===== src/rtl/fb_frame_draw_ctrl_if.sv =====
// Sample-source handshake and framebuffer write port for the frame draw controller.
// The controller is the master: it requests samples and drives pixel writes.
interface fb_frame_draw_ctrl_if;
    logic       sample_req;
    logic [9:0] sample_idx;
    logic       sample_valid;
    logic [8:0] sample_y;
    logic [9:0] x;
    logic [8:0] y;
    logic       pixel_color;
    logic       pixel_write;

    modport master (
        output sample_req, sample_idx, x, y, pixel_color, pixel_write,
        input  sample_valid, sample_y
    );

    modport slave (
        input  sample_req, sample_idx, x, y, pixel_color, pixel_write,
        output sample_valid, sample_y
    );
endinterface


===== src/rtl/fb_frame_draw_ctrl.sv =====
// Per-frame sequencer: clears the back buffer, fetches one sample per column,
// then plots the waveform as vertical segments joining adjacent samples.
module fb_frame_draw_ctrl #(
    parameter int WIDTH  = 640,
    parameter int HEIGHT = 480
) (
    input  logic                        clk,
    input  logic                        rst,
    input  logic                        i_frame_start,
    fb_frame_draw_ctrl_if.master        draw_bus,
    output logic                        o_busy,
    output logic                        o_frame_done,
    output logic                        o_frame_drop
);
    localparam logic [2:0] S_IDLE  = 3'd0;
    localparam logic [2:0] S_CLEAR = 3'd1;
    localparam logic [2:0] S_FETCH = 3'd2;
    localparam logic [2:0] S_DRAW  = 3'd3;
    localparam logic [2:0] S_DONE  = 3'd4;

    localparam logic [9:0] X_LAST = 10'(WIDTH - 1);
    localparam logic [8:0] Y_LAST = 9'(HEIGHT - 1);

    logic [2:0] r_state;
    logic [9:0] r_x;
    logic [8:0] r_y;
    logic [8:0] r_ye;
    logic [8:0] r_prev;
    logic [9:0] r_idx;
    logic       r_color;
    logic       r_write;
    logic       r_req;
    logic       r_busy;
    logic       r_done;
    logic       r_drop;

    logic [8:0] w_cur;
    logic [8:0] w_prev;
    logic [8:0] w_ys;
    logic [8:0] w_ye;

    // The first column has no predecessor, so its segment collapses to one pixel.
    always_comb begin
        w_cur  = (draw_bus.sample_y > Y_LAST) ? Y_LAST : draw_bus.sample_y;
        w_prev = (r_idx == 10'd0) ? w_cur : r_prev;
        w_ys   = (w_prev < w_cur) ? w_prev : w_cur;
        w_ye   = (w_prev < w_cur) ? w_cur : w_prev;
    end

    always_ff @(posedge clk) begin
        if (rst) begin
            r_state <= S_IDLE;
            r_x     <= '0;
            r_y     <= '0;
            r_ye    <= '0;
            r_prev  <= '0;
            r_idx   <= '0;
            r_color <= 1'b0;
            r_write <= 1'b0;
            r_req   <= 1'b0;
            r_busy  <= 1'b0;
            r_done  <= 1'b0;
            r_drop  <= 1'b0;
        end else begin
            r_drop <= i_frame_start && (r_state != S_IDLE);
            r_done <= 1'b0;
            case (r_state)
                S_IDLE: begin
                    if (i_frame_start) begin
                        r_state <= S_CLEAR;
                        r_x     <= '0;
                        r_y     <= '0;
                        r_color <= 1'b0;
                        r_write <= 1'b1;
                        r_busy  <= 1'b1;
                    end
                end
                S_CLEAR: begin
                    if (r_x == X_LAST && r_y == Y_LAST) begin
                        r_state <= S_FETCH;
                        r_write <= 1'b0;
                        r_req   <= 1'b1;
                        r_idx   <= '0;
                    end else if (r_x == X_LAST) begin
                        r_x <= '0;
                        r_y <= r_y + 9'd1;
                    end else begin
                        r_x <= r_x + 10'd1;
                    end
                end
                // The sample is consumed here, so it becomes the predecessor right away.
                S_FETCH: begin
                    if (draw_bus.sample_valid) begin
                        r_state <= S_DRAW;
                        r_req   <= 1'b0;
                        r_write <= 1'b1;
                        r_color <= 1'b1;
                        r_x     <= r_idx;
                        r_y     <= w_ys;
                        r_ye    <= w_ye;
                        r_prev  <= w_cur;
                    end
                end
                S_DRAW: begin
                    if (r_y == r_ye) begin
                        r_write <= 1'b0;
                        if (r_idx == X_LAST) begin
                            r_state <= S_DONE;
                            r_done  <= 1'b1;
                        end else begin
                            r_state <= S_FETCH;
                            r_idx   <= r_idx + 10'd1;
                            r_req   <= 1'b1;
                        end
                    end else begin
                        r_y <= r_y + 9'd1;
                    end
                end
                S_DONE: begin
                    r_state <= S_IDLE;
                    r_busy  <= 1'b0;
                end
                default: begin
                    r_state <= S_IDLE;
                    r_write <= 1'b0;
                    r_req   <= 1'b0;
                    r_busy  <= 1'b0;
                end
            endcase
        end
    end

    assign draw_bus.sample_req  = r_req;
    assign draw_bus.sample_idx  = r_idx;
    assign draw_bus.x           = r_x;
    assign draw_bus.y           = r_y;
    assign draw_bus.pixel_color = r_color;
    assign draw_bus.pixel_write = r_write;
    assign o_busy               = r_busy;
    assign o_frame_done         = r_done;
    assign o_frame_drop         = r_drop;
endmodule


===== src/flat_wrapper.sv =====
// flat-port wrapper written by rule: the top's interface ports become plain ports
module fb_frame_draw_ctrl_flat 
#(
    parameter int WIDTH  = 640,
    parameter int HEIGHT = 480
)
  (clk, rst, i_frame_start, o_busy, o_frame_done, o_frame_drop, draw_bus_sample_req, draw_bus_sample_idx, draw_bus_x, draw_bus_y, draw_bus_pixel_color, draw_bus_pixel_write, draw_bus_sample_valid, draw_bus_sample_y);
  fb_frame_draw_ctrl_if draw_bus_i ();
  input  logic clk;
  input  logic rst;
  input  logic i_frame_start;
  output logic o_busy;
  output logic o_frame_done;
  output logic o_frame_drop;
  output wire logic [$bits(draw_bus_i.sample_req)-1:0] draw_bus_sample_req;
  output wire logic [$bits(draw_bus_i.sample_idx)-1:0] draw_bus_sample_idx;
  output wire logic [$bits(draw_bus_i.x)-1:0] draw_bus_x;
  output wire logic [$bits(draw_bus_i.y)-1:0] draw_bus_y;
  output wire logic [$bits(draw_bus_i.pixel_color)-1:0] draw_bus_pixel_color;
  output wire logic [$bits(draw_bus_i.pixel_write)-1:0] draw_bus_pixel_write;
  input wire logic [$bits(draw_bus_i.sample_valid)-1:0] draw_bus_sample_valid;
  input wire logic [$bits(draw_bus_i.sample_y)-1:0] draw_bus_sample_y;
  assign draw_bus_sample_req = draw_bus_i.sample_req;
  assign draw_bus_sample_idx = draw_bus_i.sample_idx;
  assign draw_bus_x = draw_bus_i.x;
  assign draw_bus_y = draw_bus_i.y;
  assign draw_bus_pixel_color = draw_bus_i.pixel_color;
  assign draw_bus_pixel_write = draw_bus_i.pixel_write;
  assign draw_bus_i.sample_valid = draw_bus_sample_valid;
  assign draw_bus_i.sample_y = draw_bus_sample_y;
  fb_frame_draw_ctrl #(.WIDTH(WIDTH), .HEIGHT(HEIGHT)) u_core (.clk(clk), .rst(rst), .i_frame_start(i_frame_start), .draw_bus(draw_bus_i), .o_busy(o_busy), .o_frame_done(o_frame_done), .o_frame_drop(o_frame_drop));
endmodule

===== config.mk =====
export PLATFORM = ihp-sg13g2
export DESIGN_NAME = fb_frame_draw_ctrl_flat
export DESIGN_NICKNAME = d
export VERILOG_FILES = /design/src/rtl/fb_frame_draw_ctrl_if.sv /design/src/rtl/fb_frame_draw_ctrl.sv /design/src/flat_wrapper.sv
export SDC_FILE = /design/constraint.sdc
export NUM_CORES = 1
export LEC_CHECK = 0
export BUFFER_PORTS_ARGS = -buffer_cell sg13g2_buf_2
export CAP_MARGIN = 20
export CORE_MARGIN = 22
export CORE_UTILIZATION = 55
export CTS_CLUSTER_DIAMETER = 60
export DETAILED_ROUTE_END_ITERATION = 10
export PLACE_DENSITY_LB_ADDON = 0.3
export SLEW_MARGIN = 20
export SYNTH_ARGS = -nofsm -noshare
export SYNTH_HDL_FRONTEND = slang
export SYNTH_SLANG_ARGS = --single-unit

===== constraint.sdc =====
create_clock -name clk -period 1.8 [get_ports clk]
set_input_delay 0.18 -clock clk [delete_from_list [all_inputs] [get_ports clk]]
set_output_delay 0.18 -clock clk [all_outputs]
set_load 0.05 [all_outputs]

## Word level (Yosys, flattened, before mapping)

Cells that the tools add are included.
W data, S select, Z words.

| storage, ports and cells | value |
|---|---|
| bits in registers | 56 |
| latch bits | 0 |
| bits in writable memories | 0 |
| bits in read-only memories | 0 |
| input port bits | 13 |
| output and inout port bits | 35 |
| logic and storage cells | 98 |
| memories | 0 |

| operators by class | value |
|---|---|
| add/subtract/negate cells | 3 |
| multipliers | 0 |
| divide/modulo/power cells | 0 |
| order comparisons | 2 |
| eq/ne operators | 16 |
| shift-type cells | 0 |
| muxes and demuxes | 39 |
| bitwise gates (word level) | 5 |
| reductions and logical operators | 21 |

Operator list:

| operator | number |
|---|---|
| $mux W9 | 9 |
| $mux W10 | 7 |
| $pmux W9 S4 | 1 |
| $pmux W10 S3 | 1 |
| $add A10 B1 Y10 const B | 2 |
| $eq A10 B10 Y1 const B | 2 |
| $pmux W10 S2 | 1 |
| $mux W3 | 5 |
| $pmux W3 S4 | 1 |
| $reduce_and A4 Y1 | 3 |
| $logic_not A10 Y1 | 1 |
| $mux W1 | 10 |
| $ne A2 B2 Y1 const B | 5 |
| $reduce_and A5 Y1 | 2 |
| $add A9 B1 Y9 const B | 1 |
| $eq A9 B9 Y1 | 1 |
| $eq A9 B9 Y1 const B | 1 |
| $gt A9 B9 Y1 const B | 1 |
| $lt A9 B9 Y1 | 1 |
| $eq A3 B2 Y1 const B | 2 |
| $ne A2 B1 Y1 const B | 3 |
| $reduce_and A6 Y1 | 1 |
| $reduce_bool A3 Y1 | 2 |
| $reduce_or A3 Y1 | 2 |
| other kinds (13) | 21 |

## Depth between registers and ports, before layout

Gate-level depths: netlist (run 1).

| logic depth | value |
|---|---|
| depth in word-level cells | 7 |
| mapped depth | 12 |
| gate-level depth less buffers | 7 |

## Least setup slack after synthesis (run 1)

OpenSTA, ideal clock, no wires.

| timing | value |
|---|---|
| path type | register to register |
| from | register u_core.r_idx[0], in the netlist u_core.draw_bus.sample_idx[0] |
| to | register u_core.r_idx[9], in the netlist u_core.draw_bus.sample_idx[9] |
| setup time | 0.126 ns |
| arrival | 1.558 ns |
| required time | 1.674 ns |
| path slack | 0.116 ns |
| cell stages (with the launch flop) | 13 |
| buffers on the path | 5 |
| clock period less this slack | 1.684 ns |
| cell sequence | dfrbpq_1 -> buf_8 -> and3_1 -> buf_2 -> and4_1 -> buf_4 -> and4_1 -> a21o_1 -> buf_4 -> or2_1 -> buf_4 -> or3_1 -> a21oi_2 |

| between the ends | value |
|---|---|
| word-level cells in the longest chain between the ends | 4 |
| elaborated cells between the ends (all ways) | 7 |
| those cells by class | add/sub (1); eq/ne (2); mux (3); reduce/logical (1) |

Ends and longest elaborated chain:

| item | line | RTL |
|---|---|---|
| start: declaration | fb_frame_draw_ctrl.sv:29 | `logic [9:0] r_idx;` |
| start signal: assignment | fb_frame_draw_ctrl.sv:112 | `r_idx <= r_idx + 10'd1;` |
| $add A10 B1 Y10 | fb_frame_draw_ctrl.sv:112 |  |
| $mux W10 | fb_frame_draw_ctrl.sv:107 | `if (r_idx == X_LAST) begin` |
| $mux W10 | fb_frame_draw_ctrl.sv:105 | `if (r_y == r_ye) begin` |
| $pmux W10 S2 | fb_frame_draw_ctrl.sv:67 | `case (r_state)` |

Parallel ways exist; a longest one is shown, timed or not. The select of a mux whose other input is x is not followed.
A chain may end at the register's enable or synchronous reset.

## Worst setup path after layout (run 1)

| timing | value |
|---|---|
| from | register u_core.r_prev[2] |
| to | register u_core.r_ye[7] |

| between the ends | value |
|---|---|
| word-level cells in the longest chain between the ends | 3 |

Ends and longest elaborated chain:

| item | line | RTL |
|---|---|---|
| start: declaration | fb_frame_draw_ctrl.sv:28 | `logic [8:0] r_prev;` |
| start signal: assignment | fb_frame_draw_ctrl.sv:101 | `r_prev <= w_cur;` |
| $mux W9 | fb_frame_draw_ctrl.sv:45 | `w_prev = (r_idx == 10'd0) ? w_cur : r_prev;` |
| $lt A9 B9 Y1 | fb_frame_draw_ctrl.sv:47 | `w_ye = (w_prev < w_cur) ? w_cur : w_prev;` |
| $mux W9 | fb_frame_draw_ctrl.sv:47 |  |
| end signal: assignment | fb_frame_draw_ctrl.sv:100 | `r_ye <= w_ye;` |
| end: declaration | fb_frame_draw_ctrl.sv:27 | `logic [8:0] r_ye;` |

No other way between the ends.

==> metrics.yaml, run 1 <==
synthesis:
  syn-cell-area_sq_um: 7020
  yosysSeqAreaShare: 0.391
  syn_area_per_cell_sq_um: 14.4
  yosysUniqueCellTypes: 35
  synthFlopType: "dfrbpq_1"
  ys_ff_latch: 56
  netlist_instances: 488
  synth_warnings: 1
power:
  p_leak_nw: 321
  p_total_mw: 2.59
  ir_drop_uv: 4500
  power_density_nw_per_um2: 335
worst_setup_path:
  rrSetupSlack_ns: 0.08
  path_class: "reg2reg"
  setup.worst_path.end_class: "flop"
  cp_max_fo: 8
  rr_startpoint: "u_core.r_prev[2]"
  startpoint_type: "flop"
  regToRegEndpoint: "u_core.r_ye[7]"
  ff2ff_path_depth: 7
  worstPathRequired_ns: 1.91
  arrival_ns: 1.83
routing:
  drc: 0
  drt-vias-per-instance: 6.09
  wl_metal4_um: 305
  route.metal3.wl_um: 6490
  routed_wirelength_um: 13600
  drtIter0Drc: 239
  vias: 3593
  metal2_length_um: 6810
  avgRoutedWirePerCell_um: 23.0
  final_antenna_net_count: 0
  dr.pass1.iters: 4
clock_network:
  path_clk_slew_ns: 0.05
  cts-root-buf: "buf_4"
  numCtsBuffers: 9
  cts_buffer_depth: 2
  cts_resized: 0
  h-tree-depth: 3
  clock-sinks: 56
  clock_latency_ns: 0.24
  tritoncts: "built"
final_layout:
  ff_latch_area_sq_um: 2740
  fillers: 659
  fin_area_sq_um: 7730
  drive_gt1_frac: 0.115
  antenna_cells: 0
  layout_common_cells: "56 x dfrbpq_1, 56 x tiehi, 51 x a21oi_1"
  final_util: 0.625
  nets: 605
  area_growth_pct: 10.0
  multi_input_area_sq_um: 3610
  stdcell_count: 590
placed_design:
  dpl.hpwl_um: 10700
  gp_congestion: 0.496
  placed_area_sq_um: 7580
  place_ws_ns: 0.155
  port_buffers: 47
  dpl.cell_count: 579
hold_path:
  whs_endpoint: "u_core.r_prev[8]"
  whs_path_depth: 2
  hp-start: "rst"
  hp-class: "in2reg"
sta:
  drv_fanout: 0
  fmaxAchievable_mhz: 581
  fin_setup_tns_ns: 0
  setup_ws_ns: 0.0784
  finalSetupViolCount: 0
  report.final.slew_viol_count: 0
  worst_slew_pin_slew_ns: 0.574
  finalCriticalPeriod_ns: 1.72
  slew_headroom: 0.771
  final_min_period_over_clock_period: 0.956
  holdWs_ns: 0.0975
  hold_viol_final: 0
  fin_worst_skew_ns: 0.00836
floorplanning:
  die_y_um: 157
  dieArea_sq_um: 24700
  start_util: 0.568
  ios: 48
  num_rows: 29
  core_area_sq_um: 12400
  tapCellCount: 0
  die_w_um: 157
global_route:
  grt_max_degree: 9
  use_metal2: 0.183
  track_usage: 0.0762
  grt.busiest_layer: "Metal2"
  antenna_found_initial: 0
  overflow: 0
  grt_pass1_vias: 3584
  grt_use_metal3: 0.128
  grt_first_pass_wirelength_um: 21600
  grt.metal4_usage: 0.000190
outcome:
  outcome: "completed"
run:
  max-cap-violations: 0
## critical path, stage by stage, from the launching register on
cell and delay (ns):
dfrbpq_1 0.23, nand2b_1 0.12, a221oi_1 0.16, a21o_1 0.15
a21oi_1 0.10, o21ai_1 0.48, mux2_1 0.27, a21oi_1 0.07
## how the worst max path moves through the flow
stage | slack [ns] | startpoint | to
floorplan | 0.12 | u_core.draw_bus.sample_idx[0] | u_core.draw_bus.sample_idx[9]
global placement | 0.18 | u_core.draw_bus.y[3] | u_core.draw_bus.sample_idx[5]
detailed placement | 0.16 | draw_bus_sample_y[7] | u_core.r_ye[7]
CTS | 0.14 | u_core.draw_bus.y[2] | u_core.draw_bus.sample_idx[5]
global route | -0.001 | u_core.draw_bus.y[2] | u_core.draw_bus.sample_idx[5]
finish | 0.08 | u_core.r_prev[2] | u_core.r_ye[7]
## metal layers
metal,up-vias,part of all wire
Metal1,1877,-
Metal3,82,0.48
Metal2,1634,0.50
Metal4,0,0.022
Metal5,-,0
## final cells by class
type,instances,share of cell area
Multi-Input combinational cell,360,0.467
Clock buffer,9,0.0169
Tie cell,56,0.0526
Inverter,24,0.0169
Sequential cell,56,0.355
Timing Repair Buffer,85,0.0915
## cells in the mapped netlist (5+ instances only)
library cell	n	area, sq um
and3_1	8	102
o21ai_1	44	399
a21oi_1	51	463
inv_1	24	131
a221oi_1	5	72.6
and2_1	11	99.8
a22oi_1	11	119
buf_2	10	90.7
nor2b_1	8	72.6
buf_8	7	165
mux2_1	17	308
nor3_1	17	154
nand2_1	47	341
buf_1	22	160
or3_1	6	76.2
buf_4	8	116
nand4_1	10	109
xor2_1	9	131
and4_1	6	87.1
a21o_1	10	127
dfrbpq_1	56	2740
nor2_1	37	269
nand2b_1	14	127
nand3_1	23	209
## cells by family after synthesis
family,after synthesis,synth area share
multiplexers,17,0.0439
XOR/XNOR,13,0.0269
flip-flops,56,0.391
AND/OR/NAND/NOR,207,0.271
AO/OA/AOI/OAI,123,0.172
other,1,0.00103
buffers and inverters,71,0.0943
## where the power goes
part           internal (mW)  switching, mW
Clock                  0.185          0.267
Combinational          0.124          0.244
Sequential              1.74         0.0361
## registers in the layout, summed over array words and instances, names as in the netlist
| name | cells |
|---|---|
| u_core.draw_bus.sample_idx | 10 |
| u_core.draw_bus.x | 10 |
| u_core.draw_bus.y | 9 |
| u_core.r_prev | 9 |
| u_core.r_ye | 9 |
| u_core.r_state | 3 |
| u_core.draw_bus.pixel_color | 1 |
| u_core.draw_bus.pixel_write | 1 |
| u_core.draw_bus.sample_req | 1 |
| u_core.o_busy | 1 |
| u_core.o_frame_done | 1 |
| u_core.o_frame_drop | 1 |
## what timing repair did
action,CTS,global route
setup buffers,0,2
setup endpoints to repair,0,2
hold buffers,0,0
No activity file was read; power rests on OpenSTA's default activity.
==> run 2: changes to the inputs <==
- ABC_AREA: not set -> 1
==> run 2 against run 1 <==
Against the previous run: critical path depth grew 10; worst hold slack gained 0.030 ns; global-route usage grew 0.19 points; die area shrank 3.9%; count of clock-buffer cells in the layout is the same; routed wire length grew 3.4%; critical path type unchanged.
==> metrics.yaml, run 2 <==
global_route:
  track_usage: 0.0781
  grt_max_degree: 9
  grt_pass1_vias: 3567
  grt_first_pass_wirelength_um: 21600
  overflow: 0
  antenna_found_initial: 0
routing:
  metal2_length_um: 7560
  vias: 3809
  drtIter0Drc: 287
  avgRoutedWirePerCell_um: 21.2
  final_antenna_net_count: 0
  routed_wirelength_um: 14100
  wl_metal4_um: 788
  drt-vias-per-instance: 5.75
  dr.pass1.iters: 4
  route.metal3.wl_um: 5710
  drc: 0
sta:
  report.final.slew_viol_count: 0
  slew_headroom: 0.900
  rsz0062_at_grt: "yes"
  holdWs_ns: 0.127
  fin_worst_skew_ns: 0.00801
  drv_fanout: 0
  finalCriticalPeriod_ns: 1.71
  final_min_period_over_clock_period: 0.951
  hold_viol_final: 0
  fin_setup_tns_ns: 0
  worst_slew_pin_slew_ns: 0.250
  finalSetupViolCount: 0
  fmaxAchievable_mhz: 584
  setup_ws_ns: 0.0889
worst_setup_path:
  regToRegEndpoint: "u_core.draw_bus.y[1]"
  path_common_cell: "nand2_2"
  worstSetupStartpoint: "u_core.draw_bus.sample_idx[0]"
  rrSetupSlack_ns: 0.09
  cpPeakStageDelay_ns: 0.21
  worstPathRequired_ns: 1.91
  startpoint_type: "flop"
  endpoint: "u_core.draw_bus.y[1]"
  cp_max_fo: 7
  rr_startpoint: "u_core.draw_bus.sample_idx[0]"
  crit_slowest_cell: "dfrbpq_2"
  arrival_ns: 1.82
  setup.worst_path.end_class: "flop"
  ff2ff_path_depth: 17
  path_cells: "nor2_2 -> nor2b_2 -> nand2_2 -> buf_2 -> nand3_1 -> nor2b_2 -> nand2_2 -> nand2_2 -> nand2_2 -> nand2_2 -> nand2_2 -> nand2_2 -> nand2_2 -> buf_4 -> nand2_2 -> nand3_1 -> a21oi_1"
  path_class: "reg2reg"
synthesis:
  synth_xor_area_frac: 0.0153
  netlist_instances: 503
  syn_area_per_cell_sq_um: 13.2
  synth_compound_area_frac: 0.185
  yosysSeqAreaShare: 0.413
  synth_warnings: 1
  synthFlopType: "dfrbpq_1"
  ys_ff_latch: 56
  synth_common_cells: "61 x a21oi_1, 61 x inv_1, 56 x dfrbpq_1"
  synth_simple_gate_area_frac: 0.292
  synth_area_leaders: "dfrbpq_1 41%, a21oi_1 8.3%, o21ai_1 6.1%, nand3_1 5.7%, nand2_1 5.7%"
  yosys.area.top_type: "dfrbpq_1"
  syn-cell-area_sq_um: 6640
  yosysUniqueCellTypes: 32
  post-synth-top-area-fraction: 0.413
  synth_comb_area_leader: "simple AND/OR/NAND/NOR gates"
  synthMuxAreaShare: 0
clock_network:
  path_clk_slew_ns: 0.05
  h-tree-depth: 3
  cts-root-buf: "buf_4"
  clock-sinks: 56
  clock_latency_ns: 0.23
  tritoncts: "built"
  cts_buffer_depth: 2
  numCtsBuffers: 9
  cts-hold-fix-buffers: 0
floorplanning:
  dieArea_sq_um: 23700
  start_util: 0.574
  core_area_sq_um: 11600
  ios: 48
  tapCellCount: 0
  die_y_um: 154
  num_rows: 28
  die_w_um: 154
outcome:
  outcome: "completed"
power:
  clkPwrFrac: 0.090
  power_frac_seq: 0.467
  comb_power_share: 0.444
  p_int_mw: 3.08
  p_leak_nw: 254
  p_total_mw: 4.95
  power_density_nw_per_um2: 618
  swShare: 0.377
  power.switching_mw: 1.87
  ir_drop_uv: 9110
final_layout:
  antenna_cells: 0
  fillers: 622
  nets: 677
  area_growth_pct: 20.4
  layout_common_cells: "61 x inv_1, 61 x a21oi_1, 60 x buf_1"
  drive_gt1_frac: 0.207
placed_design:
  dpl.hpwl_um: 11200
  place_ws_ns: 0.0296
  gp_congestion: 0.522
  port_buffers: 47
hold_path:
  hp-class: "in2reg"
run:
  max-cap-violations: 0
run 2: worst min path at each step:
stage                     cells after the start          start                   to  slack, ns
after CTS                                     2            rst        u_core.o_busy       0.11
final                                         2            rst        u_core.o_busy       0.13
after detailed placement                      2  u_core.o_busy        u_core.o_busy       0.29
after floorplan                               2  i_frame_start  u_core.o_frame_drop       0.28
after global routing                          3  i_frame_start  u_core.o_frame_drop       0.11
after global placement                        2  u_core.o_busy        u_core.o_busy       0.28
run 2: cells by family (layout without fill, tap and decap cells):
| family | count (synthesis) | count (layout) |
|---|---|---|
| xor+xnor | 7 | 7 |
| other cells | 1 | 56 |
| buf+inv | 92 | 196 |
| compound gates | 129 | 129 |
| flops | 56 | 56 |
| simple gates | 218 | 218 |
run 2: metal layers:
| metal | up-vias | share of wire | GRT usage |
|---|---|---|---|
| Metal5 | - | 0 | 0 |
| Metal3 | 143 | 0.41 | 0.112 |
| Metal4 | 0 | 0.056 | 0.000777 |
| Metal2 | 1694 | 0.54 | 0.212 |
| Metal1 | 1972 | - | - |
run 2: critical path: cells and delay by family, from the launching register on:
kind	cells	cell delay, ns
simple gates	14	1.03
compound gates	1	0.09
flops	1	0.21
buf+inv	2	0.25
run 2: area by class of cell:
cell class	instances	area (sq um)	area share
inverters	69	394	0.0492
multi-input cells	354	3300	0.412
repair buffers	118	1020	0.128
clock buffers	9	131	0.0163
flip-flops and latches	56	2750	0.344
tie cells	56	406	0.0508
run 2: per-stage QoR:
stage	utilization	instance area [sq um]	cells
final	0.691	8000	662
after global placement	0.659	7630	634
after floorplan	-	7040	558
after CTS	0.670	7760	643
after global routing	0.691	8000	662
after detailed placement	0.659	7630	634
run 2: power groups by stage:
stage                     clock network (mW)  registers (mW)  logic [mW]
after floorplan                            0            2.60        1.19
after global placement                     0            2.32        1.95
after detailed placement                   0            2.33        2.01
after CTS                              0.460            2.31        2.02
after global routing                   0.495            2.33        2.40
final                                  0.444            2.31        2.19
run 2: timing repair:
item,4_1_cts,5_1_grt
endpoints found under the setup margin,0,31
setup buffers,0,19
resized for setup,0,23
==> run 3: changes to the inputs <==
--- a/config.mk
+++ b/config.mk
@@ -11,3 +11,3 @@
 export CORE_MARGIN = 22
-export CORE_UTILIZATION = 55
+export CORE_UTILIZATION = 40
 export CTS_CLUSTER_DIAMETER = 60
==> constraint.sdc (replaced) <==
create_clock -name clk -period 1.8 [get_ports clk]
set_input_delay 0 -clock clk [delete_from_list [all_inputs] [get_ports clk]]
set_output_delay 0 -clock clk [all_outputs]
set_load 0.05 [all_outputs]
==> run 3 against run 2 <==
Against the previous run: total power is 0.13% higher; critical path type unchanged; critical endpoint is now u_core.r_ye[1]; largest power group unchanged; critical path depth is the same; design area increased by 0.77%; maximum frequency is 0.56% lower; register-to-register slack about the same; largest cell class unchanged.
==> metrics.yaml, run 3 (synthesis results as in run 2) <==
clock_network:
  clock-sinks: 56
  h-tree-depth: 3
  numCtsBuffers: 9
  tritoncts: "built"
  cts-root-buf: "buf_4"
  cts_buffer_depth: 2
  clock_latency_ns: 0.24
  path_clk_slew_ns: 0.06
worst_setup_path:
  setup.worst_path.end_class: "flop"
  path_class: "reg2reg"
  cp_max_fo: 6
  worstPathRequired_ns: 1.91
  arrival_ns: 1.83
  startpoint_type: "flop"
floorplanning:
  dieArea_sq_um: 29900
  num_rows: 33
  tapCellCount: 0
  start_util: 0.414
  ios: 48
  die_y_um: 173
  die_w_um: 173
  core_area_sq_um: 16000
sta:
  fin_worst_skew_ns: 0.00741
  fmaxAchievable_mhz: 581
  worst_slew_pin_slew_ns: 0.306
  finalCriticalPeriod_ns: 1.72
  finalSetupViolCount: 0
  drv_fanout: 0
  final_min_period_over_clock_period: 0.956
  hold_viol_final: 0
  rsz0062_at_grt: "yes"
  report.final.slew_viol_count: 0
  slew_headroom: 0.878
  holdWs_ns: 0.0197
hold_path:
  hp-class: "in2reg"
placed_design:
  placed_area_sq_um: 7610
  port_buffers: 47
  gp_congestion: 0.530
  dpl.cell_count: 630
  dpl.hpwl_um: 11100
final_layout:
  stdcell_count: 661
  drive_gt1_frac: 0.224
  nets: 676
  area_growth_pct: 21.3
  antenna_cells: 0
  layout_common_cells: "61 x inv_1, 61 x a21oi_1, 56 x tiehi"
  fin_area_sq_um: 8060
power:
  p_leak_nw: 525
  p_total_mw: 4.95
  power_density_nw_per_um2: 614
  ir_drop_uv: 5400
routing:
  avgRoutedWirePerCell_um: 21.3
  drt-vias-per-instance: 5.53
  routed_wirelength_um: 14100
  vias: 3653
  drc: 0
  final_antenna_net_count: 0
  drtIter0Drc: 171
  dr.pass1.iters: 4
outcome:
  outcome: "completed"
global_route:
  grt_pass1_vias: 3557
  track_usage: 0.0620
  grt_max_degree: 9
  antenna_found_initial: 0
  grt_first_pass_wirelength_um: 21700
  overflow: 0
run:
  max-cap-violations: 0
run 3: changes by cell type in the layout (fill, tap and decap cells not counted), moves of 2 or more:
cell	change
buf_1	-5
inv_2	-2
buf_2	+2
dfrbpq_1	-7
dfrbpq_2	+7
inv_4	+2
buf_4	-2
dlygate4sd3_1	+3
run 3: area by class of cell:
cell class / instances / area, sq um
Fill cell: 993 / 7990
Multi-Input combinational cell: 354 / 3310
Sequential cell: 56 / 2760
Timing Repair Buffer: 117 / 1050
Tie cell: 56 / 406
Inverter: 69 / 401
Clock buffer: 9 / 131
run 3: final timing paths:
check / slack (ns) / end / startpoint / cells after the start
hold / removal: 0.02 / u_core.r_prev[8] / draw_bus_sample_y[8] / 3
hold reg to reg: 0.29 / u_core.o_busy / u_core.o_busy / 2
setup reg to reg: 0.08 / u_core.r_ye[1] / u_core.draw_bus.sample_idx[0] / 17
setup / recovery: 0.08 / u_core.r_ye[1] / u_core.draw_bus.sample_idx[0] / 17
run 3: worst max-delay path, cell delays in order (launching register included):
cell and delay (ns):
dfrbpq_2 0.20, nor2_2 0.08, nor2b_2 0.12, nand2_2 0.13, o21ai_1 0.13, nor2_1 0.06, nor2b_2 0.05, nand2_2 0.06
nand2_2 0.04, nand2_2 0.05, nand2_2 0.03, nand2_2 0.05, nand2_2 0.07, nand2_2 0.12, buf_1 0.10, nand2_1 0.03
nand3_1 0.15, a21oi_1 0.11
run 3: layer usage:
metal	wire length, um	track usage	part of all wire
Metal5	20	0	0.0014
Metal4	444	0.000150	0.032
Metal3	6320	0.102	0.45
Metal2	7270	0.152	0.52
run 3: timing repair:
action                                 CTS  global route
cloned                                   0             0
setup endpoints to repair                8            31
setup buffers                            0            19
pin swaps                                0            12
hold buffers                             2             1
gates resized for setup                  1            34
endpoints found under the hold margin    4             1
run 3: per-stage QoR:
stage / setup WS (ns) / util / setup TNS [ns]
global route: -0.0579 / 0.502 / -0.198
CTS: 0.00420 / 0.485 / 0
floorplan: 0.144 / - / 0
finish: 0.0793 / 0.502 / 0
detailed placement: -0.00643 / 0.474 / -0.0105
global placement: 0.112 / 0.474 / 0
run 3: where the power goes:
part / switching [mW] / internal, mW
clock network: 0.265 / 0.185
registers: 0.181 / 2.12
logic: 1.42 / 0.778
